[config.mk]
export PLATFORM = ihp-sg13g2
export DESIGN_NAME = poly_io_unit
export DESIGN_NICKNAME = d
export VERILOG_FILES = /design/src/rtl/dilithium_pkg.sv /design/src/rtl/coeff_lane_mux.sv /design/src/rtl/poly_io_unit.sv
export SDC_FILE = /design/constraint.sdc
export NUM_CORES = 1
export LEC_CHECK = 0
export BUFFER_PORTS_ARGS = -buffer_cell sg13g2_buf_1
export CAP_MARGIN = 20
export CORE_ASPECT_RATIO = 1.2
export CORE_MARGIN = 20
export CORE_UTILIZATION = 57
export DETAILED_ROUTE_END_ITERATION = 7
export HOLD_SLACK_MARGIN = 0.05
export MAX_ROUTING_LAYER = Metal4
export PLACE_DENSITY = 0.88
export SLEW_MARGIN = 30
export SYNTH_ARGS = -nofsm -noshare
export SYNTH_HDL_FRONTEND = slang
export SYNTH_SLANG_ARGS = --single-unit
export TNS_END_PERCENT = 100
[constraint.sdc]
create_clock -name clk -period 1.9 [get_ports clk]
set_input_delay 0.285 -clock clk [delete_from_list [all_inputs] [get_ports clk]]
set_output_delay 0.285 -clock clk [all_outputs]
set_load 0.01 [all_outputs]
[src/rtl/dilithium_pkg.sv]
// rtl/dilithium_pkg.sv - shared constants and state type for the polynomial I/O path
package dilithium_pkg;

    localparam int COEFF_W = 24;
    localparam int LANES   = 4;
    localparam int WORDS   = 64;

    localparam logic [23:0] Q = 24'd8380417;

    typedef enum logic [1:0] {
        ST_IDLE,
        ST_LOAD,
        ST_UNLOAD,
        ST_FINISH
    } poly_io_state_t;

endpackage

[src/rtl/coeff_lane_mux.sv]
// rtl/coeff_lane_mux.sv - lane select (unpack) and lane replace (pack) on one BRAM word
module coeff_lane_mux #(
    parameter int COEFF_W = 24,
    parameter int LANES   = 4
) (
    input  logic [COEFF_W*LANES-1:0]   word_i,
    input  logic [$clog2(LANES)-1:0]   sel_i,
    input  logic [COEFF_W-1:0]         ins_i,
    output logic [COEFF_W-1:0]         lane_o,
    output logic [COEFF_W*LANES-1:0]   word_o
);

    always_comb begin
        lane_o = word_i[int'(sel_i)*COEFF_W +: COEFF_W];
        word_o = word_i;
        word_o[int'(sel_i)*COEFF_W +: COEFF_W] = ins_i;
    end

endmodule

[src/rtl/poly_io_unit.sv]
// rtl/poly_io_unit.sv - polynomial stream<->BRAM mover; POLY_IO_REDUCE_EN adds input reduction mod Q
module poly_io_unit #(
    parameter int COEFF_W = dilithium_pkg::COEFF_W,
    parameter int LANES   = dilithium_pkg::LANES,
    parameter int WORDS   = dilithium_pkg::WORDS
) (
    input  logic                       clk,
    input  logic                       rst_n,
    input  logic                       start,
    input  logic                       dir,
    output logic                       busy,
    output logic                       done,
    input  logic                       s_valid,
    output logic                       s_ready,
    input  logic [COEFF_W-1:0]         s_data,
    output logic                       m_valid,
    input  logic                       m_ready,
    output logic [COEFF_W-1:0]         m_data,
    output logic                       m_last,
    output logic [$clog2(WORDS)-1:0]   addra,
    input  logic [COEFF_W*LANES-1:0]   doa,
    output logic [$clog2(WORDS)-1:0]   addrb,
    output logic                       web,
    output logic [COEFF_W*LANES-1:0]   dib
);
    import dilithium_pkg::*;

    localparam int AW = $clog2(WORDS);
    localparam int LW = $clog2(LANES);
    localparam int DW = COEFF_W * LANES;
    localparam logic [AW-1:0] LAST_WORD = AW'(WORDS - 1);
    localparam logic [LW-1:0] LAST_LANE = LW'(LANES - 1);

    poly_io_state_t state_q, state_d;
    logic [AW-1:0]  word_q, word_d;
    logic [AW-1:0]  raddr_q, raddr_d;
    logic [LW-1:0]  lane_q, lane_d;
    logic [DW-1:0]  data_q, data_d;
    logic           wr_q, wr_d;
    logic           prime_q, prime_d;
    logic           full_q, full_d;

    logic [COEFF_W-1:0] s_coeff;
    logic [COEFF_W-1:0] lane_sel;
    logic [DW-1:0]      data_ins;

    always_comb begin
        s_coeff = s_data;
`ifdef POLY_IO_REDUCE_EN
        if (s_data >= Q) begin
            s_coeff = s_data - Q;
        end
`endif
    end

    // data_q is the lane assembly register in LOAD and the unpack word register in UNLOAD
    coeff_lane_mux #(
        .COEFF_W (COEFF_W),
        .LANES   (LANES)
    ) u_lane_mux (
        .word_i (data_q),
        .sel_i  (lane_q),
        .ins_i  (s_coeff),
        .lane_o (lane_sel),
        .word_o (data_ins)
    );

    assign busy    = (state_q == ST_LOAD) || (state_q == ST_UNLOAD);
    assign done    = (state_q == ST_FINISH);
    assign s_ready = (state_q == ST_LOAD) && !(wr_q && (word_q == LAST_WORD));
    assign m_valid = (state_q == ST_UNLOAD) && full_q;
    assign m_data  = m_valid ? lane_sel : '0;
    assign m_last  = m_valid && (word_q == LAST_WORD) && (lane_q == LAST_LANE);
    assign addra   = (state_q == ST_UNLOAD) ? raddr_q : '0;
    assign web     = wr_q;
    assign addrb   = wr_q ? word_q : '0;
    assign dib     = wr_q ? data_q : '0;

    always_comb begin
        state_d = state_q;
        word_d  = word_q;
        raddr_d = raddr_q;
        lane_d  = lane_q;
        data_d  = data_q;
        wr_d    = 1'b0;
        prime_d = prime_q;
        full_d  = full_q;
        case (state_q)
            ST_IDLE: begin
                if (start) begin
                    state_d = dir ? ST_UNLOAD : ST_LOAD;
                    word_d  = '0;
                    raddr_d = '0;
                    lane_d  = '0;
                    prime_d = 1'b0;
                    full_d  = 1'b0;
                end
            end
            ST_LOAD: begin
                if (wr_q) begin
                    word_d = word_q + 1'b1;
                    if (word_q == LAST_WORD) begin
                        state_d = ST_FINISH;
                    end
                end
                if (s_valid && s_ready) begin
                    data_d = data_ins;
                    lane_d = lane_q + 1'b1;
                    if (lane_q == LAST_LANE) begin
                        wr_d = 1'b1;
                    end
                end
            end
            ST_UNLOAD: begin
                // Two priming cycles: issue address 0, then capture word 0 while address 1 is read
                if (!full_q) begin
                    if (!prime_q) begin
                        prime_d = 1'b1;
                        raddr_d = raddr_q + 1'b1;
                    end else begin
                        data_d = doa;
                        full_d = 1'b1;
                    end
                end else if (m_ready) begin
                    lane_d = lane_q + 1'b1;
                    if (lane_q == LAST_LANE) begin
                        if (word_q == LAST_WORD) begin
                            state_d = ST_FINISH;
                        end else begin
                            data_d  = doa;
                            word_d  = word_q + 1'b1;
                            raddr_d = raddr_q + 1'b1;
                        end
                    end
                end
            end
            ST_FINISH: begin
                state_d = ST_IDLE;
            end
            default: begin
                state_d = ST_IDLE;
            end
        endcase
    end

    always_ff @(posedge clk or negedge rst_n) begin
        if (!rst_n) begin
            state_q <= ST_IDLE;
            word_q  <= '0;
            raddr_q <= '0;
            lane_q  <= '0;
            data_q  <= '0;
            wr_q    <= 1'b0;
            prime_q <= 1'b0;
            full_q  <= 1'b0;
        end else begin
            state_q <= state_d;
            word_q  <= word_d;
            raddr_q <= raddr_d;
            lane_q  <= lane_d;
            data_q  <= data_d;
            wr_q    <= wr_d;
            prime_q <= prime_d;
            full_q  <= full_d;
        end
    end

endmodule

Word level (Yosys, flattened, before mapping):

Cells that the tools add are included.

* register bits: 115
* output and inout port bits: 138
* input bits: 126
* word-level logic and storage cells: 100

* equality and inequality tests: 18
* muxes and demuxes: 47
* multiply operators: 1
* shifts and indexed selects: 3
* reductions and logical operators: 19
* add/sub/neg operators: 4

Operators with widths (count)
* $mux W96: 7
* $pmux W96 S2: 1
* $bwmux W96: 1
* $shift A24 B33 Y96 const A: 1
* $shiftx A24 B33 Y96: 1
* $shiftx A96 B8 Y24: 1
* $mux W6: 13
* $neg A32 Y33: 1
* $mux W24: 1
* $mux W2: 11
* $pmux W6 S3: 1
* $add A6 B1 Y6 const B: 2
* $ne A2 B2 Y1 const B: 6
* $ne A3 B3 Y1 const B: 4
* $pmux W6 S2: 1
* $reduce_and A6 Y1: 2
* $reduce_and A5 Y1: 2
* $pmux W2 S4: 1
* $mux W1: 7
* $reduce_and A7 Y1: 1
* $eq A2 B2 Y1 const B: 3
* $eq A6 B6 Y1 const B: 1
* $logic_and A1 B1 Y1: 6
* $pmux W2 S3: 1
* other kinds (13): 16

Logic depth before layout (Yosys ltp):

Gate-level depths: netlist of the first run.

* depth in word-level cells: 7
* depth in mapped cells: 10
* mapped depth without buffers: 5

By module:

From an unflattened synthesis of the first run, not the netlist that was laid out.

* cells, all modules: 751
* area total of the unflattened synthesis: 15260.8 sq um

By module, submodules not included
* poly_io_unit: cells each 611, seq. area each 5633.7 sq um, area an instance 12178.1 sq um, instances 1
* coeff_lane_mux: cells each 140, seq. area each 0.0 sq um, area an instance 3082.7 sq um, instances 1

Worst setup path before layout of the first run:

No wires, ideal clock.

* path kind: reg2out
* start point: register lane_q[0]
* end point: output port m_data[10]
* cell stages (with the launch flop): 6
* buffers on the path: 3
* data arrival time: 979 ps
* data required time: 1615 ps
* path slack: 636 ps
* cells stage by stage: dfrbpq_1 > buf_2 > buf_4 > buf_2 > mux4_1 > nor2b_1

* longest elaborated chain between the ends: 3

Ends and longest elaborated chain
* start, declared: line poly_io_unit.sv:37 `logic [LW-1:0] lane_q, lane_d;`
* start signal, assigned: line poly_io_unit.sv:160 `lane_q <= lane_d;`
* $mul A2 B2 Y4: line coeff_lane_mux.sv:14 `lane_o = word_i[int'(sel_i)*COEFF_W +: COEFF_W];`
* $shiftx A96 B8 Y24: line coeff_lane_mux.sv:14
* $mux W24: line poly_io_unit.sv:72 `assign m_data = m_valid ? lane_sel : '0;`
* end, declared: line poly_io_unit.sv:18 `output logic [COEFF_W-1:0] m_data,`

Every way passes these cells.

Worst setup path in the final report of the first run:

* start point: register lane_q[0]
* end point: output port m_data[11]

The elaborated chain is that of the path after synthesis.

==> flow_metrics.py, run 1 <==
metrics = {
    "outcome": {
        "status": "complete, but fails checks",
        "violations": "fanout limit",
    },
    "synthesis": {
        "synth_area_leaders": "dfrbpq_1 43%, and2_1 8.1%, a22oi_1 8.1%, mux4_1 7.0%, mux2_1 6.2%",
        "synth_top_area_cell": "dfrbpq_1",
        "ys.warnings.count": 1,
        "synthCells": 803,
        "yosysMostFrequentCell": "and2_1",
        "syn_area_um2": 13100,
        "synth_flop_cell": "dfrbpq_1",
        "syn-num-nets": 929,
        "synth_cell_types": 35,
        "ys_ff_latch": 115,
        "synth_top_cell_area_share_pct": 42.9,
        "synthTopCellsByCount": "118 x and2_1, 115 x dfrbpq_1, 104 x inv_1, 98 x a22oi_1, 59 x nand2b_1",
        "avgSynthCellArea_um2": 16.4,
        "ys_seq_area_share_pct": 42.9,
    },
    "worst_setup_path": {
        "crit_path_max_fanout": 8,
        "reg2reg_to": "data_q[65]$_DFFE_PN0P_",
        "worstPathRequired_ns": 1.62,
        "crit_path_start_kind": "register",
        "r2r_cells": 7,
        "r2r-start": "state_q[0]$_DFFE_PN0P_",
        "arrival_ns": 1.53,
        "crit_type": "reg2out",
        "end_kind": "output pin",
        "r2r_slack_ns": 0.12,
        "startpoint": "lane_q[0]$_DFFE_PN0P_",
    },
    "floorplanning": {
        "tap_cells": 0,
        "dieHeight_um": 206,
        "initial_core_util_pct": 58.5,
        "ios": 264,
        "die-area_um2": 36900,
        "chipWidth_um": 179,
        "core_area_um2": 22500,
        "row_count": 43,
    },
    "pwr": {
        "internal_power_mw": 9.35,
        "power_frac_comb_pct": 32.6,
        "swShare_pct": 28.9,
        "powerDensity_nw_per_um2": 793,
        "sequentialPowerShare_pct": 40.7,
        "power.switching_mw": 3.80,
        "p_leak_nw": 503,
        "power_mw": 13.2,
        "ir_drop_mv": 14.8,
        "p_clk_share_pct": 26.7,
    },
    "drt": {
        "drtPass1Iterations": 5,
        "via_count": 7335,
        "drt-wirelength-per-cell_um": 31.7,
        "drt_iter0_drc": 593,
        "postRouteAntennaNets": 0,
        "vias_per_cell": 6.31,
        "wirelength_um": 36900,
        "post-route-drc-count": 0,
    },
    "timing": {
        "relSlewSlack_pct": 79.2,
        "tightestPinTransition_ns": 0.522,
        "finalCritPeriodShare_pct": 95.6,
        "rsz0062_at_grt": "no",
        "finalHoldViolCount": 0,
        "drv_fanout": 1,
        "fin_skew_ns": 0.00749,
        "fin_crit_ns": 1.82,
        "slew_violations": 0,
        "setup-tns-final_ns": 0,
        "finalSetupViolations": 0,
        "fmax_ghz": 0.551,
        "hold_ws_ns": 0.159,
    },
    "place": {
        "place_area_um2": 15000,
        "dpl.cell_count": 1100,
        "hpwl_um": 28700,
        "portBuffers": 263,
        "gp_congestion": 0.755,
    },
    "clock_network": {
        "clockBufferDepth": 3,
        "htreeDepth": 5,
        "numCtsBuffers": 49,
        "cts_setup_buffers": 0,
        "clk_latency_ns": 0.36,
        "postCtsHoldBufs": 0,
        "clkTransAtPathRegs_ns": 0.02,
        "cts_root_buf": "buf_8",
        "cts.sinks": 115,
        "cts_tree": "built",
    },
    "finish": {
        "nets": 1277,
        "drive_above_1_share_pct": 7.75,
        "finalInstanceArea_um2": 16600,
        "insertedDiodeCount": 0,
        "finalNonFillerCells": 1162,
        "area_growth_pct": 26.2,
    },
    "grt": {
        "grt_usage_pct": 18.0,
        "grt_pass1_vias": 7101,
        "antenna_found_initial": 0,
        "grt_max_degree": 17,
        "grt.overflow.total": 0,
        "grt_pass1_wl_um": 53300,
    },
    "run": {
        "drv_cap": 0,
    },
    "worst_hold_path": {
        "hp-class": "in2reg",
        "holdPathEnd": "state_q[0]$_DFFE_PN0P_",
        "hp-start": "m_ready",
        "holdPathStages": 3,
    },
}
## worst max path at each step
| stage | slack [ns] | end |
|---|---|---|
| 2_1_floorplan | 0.64 | m_data[10] |
| 4_1_cts | 0.03 | dib[60] |
| 5_1_grt | 0.0009 | m_data[11] |
| 6_report | 0.08 | m_data[11] |
| 3_3_place_gp | 0.22 | data_q[11]$_DFFE_PN0P_ |
| 3_5_place_dp | 0.16 | data_q[83]$_DFFE_PN0P_ |
## layout make-up
| type | count | area [µm²] |
|---|---|---|
| multi-input cells | 512 | 6060 |
| fillers | 960 | 5880 |
| flip-flops and latches | 115 | 5630 |
| repair buffers | 369 | 2750 |
| clock buffers | 49 | 1500 |
| inverters | 104 | 566 |
| clock inverters | 13 | 70.8 |
## layer usage
layer / wire (µm) / GRT usage (%) / part of all wire (%)
Metal2: 19100 / 35.0 / 52
Metal3: 15000 / 18.4 / 41
Metal4: 2760 / 0.687 / 7.5
Metal5: 0 / - / 0
## through the flow
step                      utilization, %  worst slack [ns]
after floorplan                        -             0.636
after global placement              66.6             0.221
after detailed placement            66.6             0.164
after CTS                           73.7            0.0288
after global routing                73.8          0.000865
final                               73.8            0.0835
## worst max-delay path, cell delays in order (launching register included)
cell	delay [ns]
dfrbpq_1	0.23
buf_2	0.18
buf_2	0.25
mux4_1	0.29
nor2b_1	0.10
buf_1	0.11
## flip-flops by register name, summed over array words and instances, names as in the netlist
name	cells
web	1
word_q	6
full_q	1
state_q	2
lane_q	2
prime_q	1
raddr_q	6
data_q	96
## layout by cell type (no fill, tap or decap), types with 2 or more instances in the layout
cell and count:
nand2b_1 59, buf_16 16, o21ai_1 58, buf_2 21, nand4_1 2, a21o_1 3
nor2b_1 26, mux4_1 24, nor2_1 14, inv_1 117, dfrbpq_1 115, a22oi_1 98
buf_8 33, a21oi_1 14, mux2_1 45, nand3_1 7, nor2_2 2, nand2_1 14
mux2_2 8, nor3_1 2, buf_4 5, a221oi_1 5, and2_1 118, buf_1 343
and3_1 2
## repair_timing
action | in CTS | in global routing
setup endpoints to repair | 43 | 29
resized for setup | 7 | 10
endpoints found under the hold margin | 0 | 0
## cell families (layout without fill, tap and decap cells)
kind of cell / Yosys count / count (layout) / synth area share, %
AO/OA/AOI/OAI: 180 / 180 / 14.1
XOR/XNOR: 1 / 1 / 0.110
buffers and inverters: 176 / 535 / 11.1
flip-flops: 115 / 115 / 42.9
multiplexers: 77 / 77 / 14.4
AND/OR/NAND/NOR: 254 / 254 / 17.4
## power by group through the flow
| stage | Sequential, mW | Combinational, mW | Clock (mW) |
|---|---|---|---|
| 6_report | 5.35 | 4.29 | 3.51 |
| 5_1_grt | 5.44 | 4.62 | 3.63 |
| 4_1_cts | 5.33 | 4.24 | 3.51 |
| 3_5_place_dp | 5.34 | 4.18 | 0 |
| 3_3_place_gp | 5.30 | 4.07 | 0 |
| 2_1_floorplan | 5.06 | 3.34 | 0 |
Power figures use the tool's default switching activity.
==> inputs of run 2 (changes only) <==
--- a/config.mk
+++ b/config.mk
@@ -5,15 +5,16 @@
 export SDC_FILE = /design/constraint.sdc
 export NUM_CORES = 1
 export LEC_CHECK = 0
-export BUFFER_PORTS_ARGS = -buffer_cell sg13g2_buf_1
 export CAP_MARGIN = 20
 export CORE_ASPECT_RATIO = 1.2
 export CORE_MARGIN = 20
-export CORE_UTILIZATION = 57
+export CORE_UTILIZATION = 60
 export DETAILED_ROUTE_END_ITERATION = 7
+export DONT_BUFFER_PORTS = 1
+export GPL_TIMING_DRIVEN = 0
 export HOLD_SLACK_MARGIN = 0.05
 export MAX_ROUTING_LAYER = Metal4
-export PLACE_DENSITY = 0.88
+export PLACE_DENSITY = 0.78
 export SLEW_MARGIN = 30
 export SYNTH_ARGS = -nofsm -noshare
 export SYNTH_HDL_FRONTEND = slang
==> run 2 against run 1 <==
  * Final area decreased by 7.4%
  * Largest power group unchanged
  * Critical endpoint is now m_data[16]
  * Sequential share of layout area increased by 2.7 points
  * Non-clock buffer count decreased by 235
  * The run still ends with fanout limit unresolved
==> flow_metrics.py, run 2 (synthesis gave the netlist of run 1 again) <==
metrics = {
    "place": {
        "portBuffers": 0,
        "post-place-ws_ns": -0.229,
        "place_area_um2": 13600,
        "hpwl_um": 30300,
        "gp_congestion": 0.782,
    },
    "drt": {
        "drt-wirelength-per-cell_um": 41.6,
        "via_count": 6814,
        "wirelength_um": 38600,
        "drtPass1Iterations": 5,
        "post-route-drc-count": 0,
        "drt_iter0_drc": 756,
        "postRouteAntennaNets": 0,
        "vias_per_cell": 7.35,
    },
    "worst_setup_path": {
        "reg2reg_to": "data_q[90]$_DFFE_PN0P_",
        "crit_type": "reg2out",
        "r2r_slack_ns": 0.09,
        "crit_path_start_kind": "register",
        "arrival_ns": 1.53,
        "crit_path_max_fanout": 8,
        "end_kind": "output pin",
        "worstPathRequired_ns": 1.62,
        "r2r-start": "state_q[1]$_DFFE_PN0P_",
        "r2r_cells": 14,
    },
    "clock_network": {
        "clkTransAtPathRegs_ns": 0.02,
        "numCtsBuffers": 49,
        "clk_latency_ns": 0.37,
        "cts.sinks": 115,
        "cts_tree": "built",
        "clockBufferDepth": 3,
        "cts_root_buf": "buf_8",
        "cts_setup_buffers": 0,
        "htreeDepth": 5,
    },
    "pwr": {
        "internal_power_mw": 9.60,
        "power.switching_mw": 3.87,
        "power_frac_comb_pct": 34.6,
        "p_clk_share_pct": 26.1,
        "power_mw": 13.5,
        "swShare_pct": 28.7,
        "sequentialPowerShare_pct": 39.2,
        "p_leak_nw": 517,
        "ir_drop_mv": 12.2,
        "powerDensity_nw_per_um2": 877,
    },
    "timing": {
        "setup-tns-final_ns": 0,
        "fmax_ghz": 0.549,
        "fin_skew_ns": 0.00949,
        "finalSetupViolations": 0,
        "worst_slack_ns": 0.0800,
        "slew_violations": 0,
        "finalHoldViolCount": 0,
        "tightestPinTransition_ns": 0.408,
        "relSlewSlack_pct": 83.7,
        "finalCritPeriodShare_pct": 95.8,
        "hold_ws_ns": 0.0381,
        "fin_crit_ns": 1.82,
        "drv_fanout": 1,
    },
    "worst_hold_path": {
        "hp-class": "in2async",
    },
    "outcome": {
        "status": "complete, but fails checks",
        "violations": "fanout limit",
    },
    "grt": {
        "grt_usage_pct": 19.8,
        "grt.overflow.total": 0,
        "antenna_found_initial": 0,
        "grt_pass1_wl_um": 55100,
        "grt_pass1_vias": 6609,
        "grt_max_degree": 116,
    },
    "floorplanning": {
        "core_area_um2": 21400,
        "initial_core_util_pct": 61.4,
        "die-area_um2": 35400,
        "tap_cells": 0,
        "dieHeight_um": 202,
        "row_count": 42,
        "chipWidth_um": 175,
        "ios": 264,
    },
    "finish": {
        "multi_input_area_um2": 6080,
        "finalInstanceArea_um2": 15400,
        "layout_common_cells": "118 x and2_1, 117 x inv_1, 115 x dfrbpq_1, 98 x a22oi_1, 63 x buf_1",
        "area_growth_pct": 16.8,
        "fillers": 913,
        "final_common_cell": "and2_1",
        "seq_area_um2": 5630,
        "reg_top3": "data_q: 96 flops, raddr_q: 6 flops, word_q: 6 flops",
        "nets": 1042,
        "insertedDiodeCount": 0,
        "regMostFlops": "data_q",
        "largest_reg_flops": 96,
        "drive_above_1_share_pct": 14.8,
    },
    "run": {
        "drv_cap": 0,
    },
}
-- run 2: layout make-up --
type,count,share of cell area [%]
buffer,72,5.90
clock buffer,49,9.80
clock inverter,13,0.461
inverter,104,3.69
multi-input combinational,512,39.6
sequential,115,36.7
timing repair buffer,62,3.89
-- run 2: power by group through the flow --
| stage | Sequential, mW | Clock [mW] | Combinational [mW] |
|---|---|---|---|
| floorplan | 5.06 | 0 | 3.34 |
| global placement | 5.22 | 0 | 4.09 |
| detailed placement | 5.28 | 0 | 4.42 |
| CTS | 5.27 | 3.52 | 4.53 |
| global route | 5.36 | 3.66 | 4.98 |
| finish | 5.29 | 3.52 | 4.66 |
-- run 2: metrics by stage --
step	utilization, %	instances
2_1_floorplan	-	803
3_3_place_gp	61.4	803
3_5_place_dp	63.4	862
4_1_cts	71.3	926
5_1_grt	71.7	927
6_report	71.7	927
-- run 2: how the worst max path moves through the flow --
stage	start	cells past startpoint	end	slack, ns
floorplan	lane_q[0]$_DFFE_PN0P_	5	m_data[10]	0.64
global placement	lane_q[0]$_DFFE_PN0P_	5	m_data[12]	0.44
detailed placement	state_q[0]$_DFFE_PN0P_	14	data_q[90]$_DFFE_PN0P_	-0.23
CTS	state_q[0]$_DFFE_PN0P_	11	data_q[11]$_DFFE_PN0P_	0.01
global route	state_q[1]$_DFFE_PN0P_	11	data_q[84]$_DFFE_PN0P_	-0.01
finish	lane_q[0]$_DFFE_PN0P_	7	m_data[16]	0.08
-- run 2: metal layers --
metal	part of all wire, %	wire length, µm	track usage (%)
Metal5	0	0	-
Metal4	8.2	3170	1.01
Metal3	43	16400	21.2
Metal2	49	19000	36.7
-- run 2: repair_timing --
action,CTS,global route
setup endpoints to repair,92,86
resized for setup,26,21
hold buffers,2,1
hold endpoints to repair,2,3
-- run 2: worst max-delay path, stage by stage, from the launching register on --
cell and delay, ns:
dfrbpq_1 0.17, buf_2 0.11, buf_4 0.13, buf_4 0.16, buf_2 0.13, buf_8 0.11, mux4_1 0.15, nor2b_1 0.20
==> inputs of run 3 (changes only) <==
==> constraint.sdc (replaced) <==
create_clock -name clk -period 2.3 [get_ports clk]
set_input_delay 0.345 -clock clk [delete_from_list [all_inputs] [get_ports clk]]
set_output_delay 0.345 -clock clk [all_outputs]
set_load 0.01 [all_outputs]
==> run 3 against run 2 <==
  * The run still ends with fanout limit unresolved
  * Sequential power shrank 18%
  * Worst setup slack better by 0.042 ns
  * Non-clock buffer count fell by 3
  * Register-to-register slack improved by 0.04 ns
  * Die area unchanged
  * Count of clock-buffer cells in the layout is the same
  * Cell count fell by 0.32%
  * Critical path depth is the same
  * Global-route usage hardly changed
  * Via count shrank 0.78%
  * Sequential cell count did not move
==> flow_metrics.py, run 3 (synthesis gave the netlist of run 1 again) <==
metrics = {
    "outcome": {
        "status": "complete, but fails checks",
        "violations": "fanout limit",
    },
    "drt": {
        "wirelength_um": 38400,
        "postRouteAntennaNets": 0,
        "drt-wirelength-per-cell_um": 41.5,
        "via_count": 6761,
        "drtPass1Iterations": 6,
        "post-route-drc-count": 0,
        "drt_iter0_drc": 763,
        "vias_per_cell": 7.32,
    },
    "clock_network": {
        "clockBufferDepth": 3,
        "cts_tree": "built",
        "numCtsBuffers": 49,
        "cts_setup_buffers": 0,
        "cts_root_buf": "buf_8",
        "clk_latency_ns": 0.37,
        "cts.sinks": 115,
        "htreeDepth": 5,
        "clkTransAtPathRegs_ns": 0.02,
    },
    "place": {
        "dpl.cell_count": 862,
        "gp_congestion": 0.782,
        "hpwl_um": 30300,
        "portBuffers": 0,
    },
    "floorplanning": {
        "chipWidth_um": 175,
        "initial_core_util_pct": 61.4,
        "die-area_um2": 35400,
        "row_count": 42,
        "ios": 264,
        "core_area_um2": 21400,
        "tap_cells": 0,
        "dieHeight_um": 202,
    },
    "worst_setup_path": {
        "crit_path_start_kind": "register",
        "crit_path_max_fanout": 8,
        "arrival_ns": 1.83,
        "worstPathRequired_ns": 1.96,
        "crit_type": "reg2out",
        "end_kind": "output pin",
        "r2r_cells": 14,
    },
    "grt": {
        "grt_max_degree": 116,
        "grt_pass1_vias": 6593,
        "grt_usage_pct": 19.8,
        "antenna_found_initial": 0,
        "grt.overflow.total": 0,
        "grt_pass1_wl_um": 55000,
    },
    "timing": {
        "tightestPinTransition_ns": 0.401,
        "finalHoldViolCount": 0,
        "setup-tns-final_ns": 0,
        "relSlewSlack_pct": 84.0,
        "drv_fanout": 1,
        "slew_violations": 0,
        "finalSetupViolations": 0,
        "fin_crit_ns": 2.18,
        "rsz0062_at_grt": "no",
        "finalCritPeriodShare_pct": 94.7,
        "fin_skew_ns": 0.0104,
        "fmax_ghz": 0.459,
    },
    "finish": {
        "nets": 1039,
        "layout_common_cells": "118 x and2_1, 117 x inv_1, 115 x dfrbpq_1, 98 x a22oi_1, 87 x buf_1",
        "drive_above_1_share_pct": 11.6,
        "final_util_pct": 70.8,
        "final_common_cell": "and2_1",
        "largest_reg_flops": 96,
        "area_growth_pct": 15.3,
        "insertedDiodeCount": 0,
        "finalNonFillerCells": 924,
        "reg_top3": "data_q: 96 flops, raddr_q: 6 flops, word_q: 6 flops",
        "regMostFlops": "data_q",
    },
    "worst_hold_path": {
        "hp-class": "in2async",
    },
    "pwr": {
        "power_mw": 11.0,
        "ir_drop_mv": 15.8,
        "p_leak_nw": 523,
        "powerDensity_nw_per_um2": 725,
    },
    "run": {
        "drv_cap": 0,
    },
}
[run 3: changes by cell type in the layout (fill, tap and decap cells not counted), sizes merged]
cell,before,now
dlygate4sd3,3,0
[run 3: area by class of cell]
cell class | instances | area, µm²
multi-input cells | 512 | 6050
clock buffers | 49 | 1500
inverters | 104 | 566
clock inverters | 13 | 70.8
repair buffers | 59 | 435
plain buffers | 72 | 889
flip-flops and latches | 115 | 5630
fillers | 932 | 6260
[run 3: metrics by stage]
| step | area [µm²] | hold WS, ns | worst slack [ns] |
|---|---|---|---|
| finish | 15200 | 0.0906 | 0.122 |
| global route | 15200 | 0.0759 | 0.00424 |
| CTS | 15200 | 0.0765 | 0.0746 |
| detailed placement | 13600 | 0.292 | 0.171 |
| global placement | 13100 | 0.287 | 0.776 |
| floorplan | 13100 | 0.270 | 0.976 |
[run 3: repair_timing]
action	in CTS	in global routing
resized for setup	3	1
setup endpoints to repair	15	6
hold buffers	0	0
[run 3: routing by layer]
metal   track usage, %  up-vias  wire [µm]
Metal1               -     3066          -
Metal2            36.8     3270      18900
Metal3            21.2      425      16400
Metal4           0.845        0       3090
Metal5               -        -          0
[run 3: critical path, cell delays in order (launching register included)]
cell and delay (ns):
dfrbpq_1 0.17, buf_2 0.10, buf_4 0.12, buf_2 0.20, buf_2 0.19, buf_2 0.25
mux4_1 0.22, nor2b_1 0.22
[run 3: path summary, 6_finish.rpt]
check | start | slack (ns) | endpoint
min in group clk | m_ready | 0.10 | state_q[0]$_DFFE_PN0P_
setup / recovery | lane_q[0]$_DFFE_PN0P_ | 0.12 | m_data[14]
hold reg to reg | prime_q$_DFFE_PN0P_ | 0.30 | prime_q$_DFFE_PN0P_
max in group asynchronous | rst_n | 2.11 | raddr_q[2]$_DFFE_PN0P_
setup reg to reg | state_q[0]$_DFFE_PN0P_ | 0.13 | data_q[90]$_DFFE_PN0P_
hold / removal | rst_n | 0.09 | data_q[9]$_DFFE_PN0P_
[run 3: report_power, final]
group	internal, mW	total (mW)	switching [mW]
clock network	2.07	2.91	0.837
logic	1.85	3.72	1.87
registers	3.90	4.36	0.460
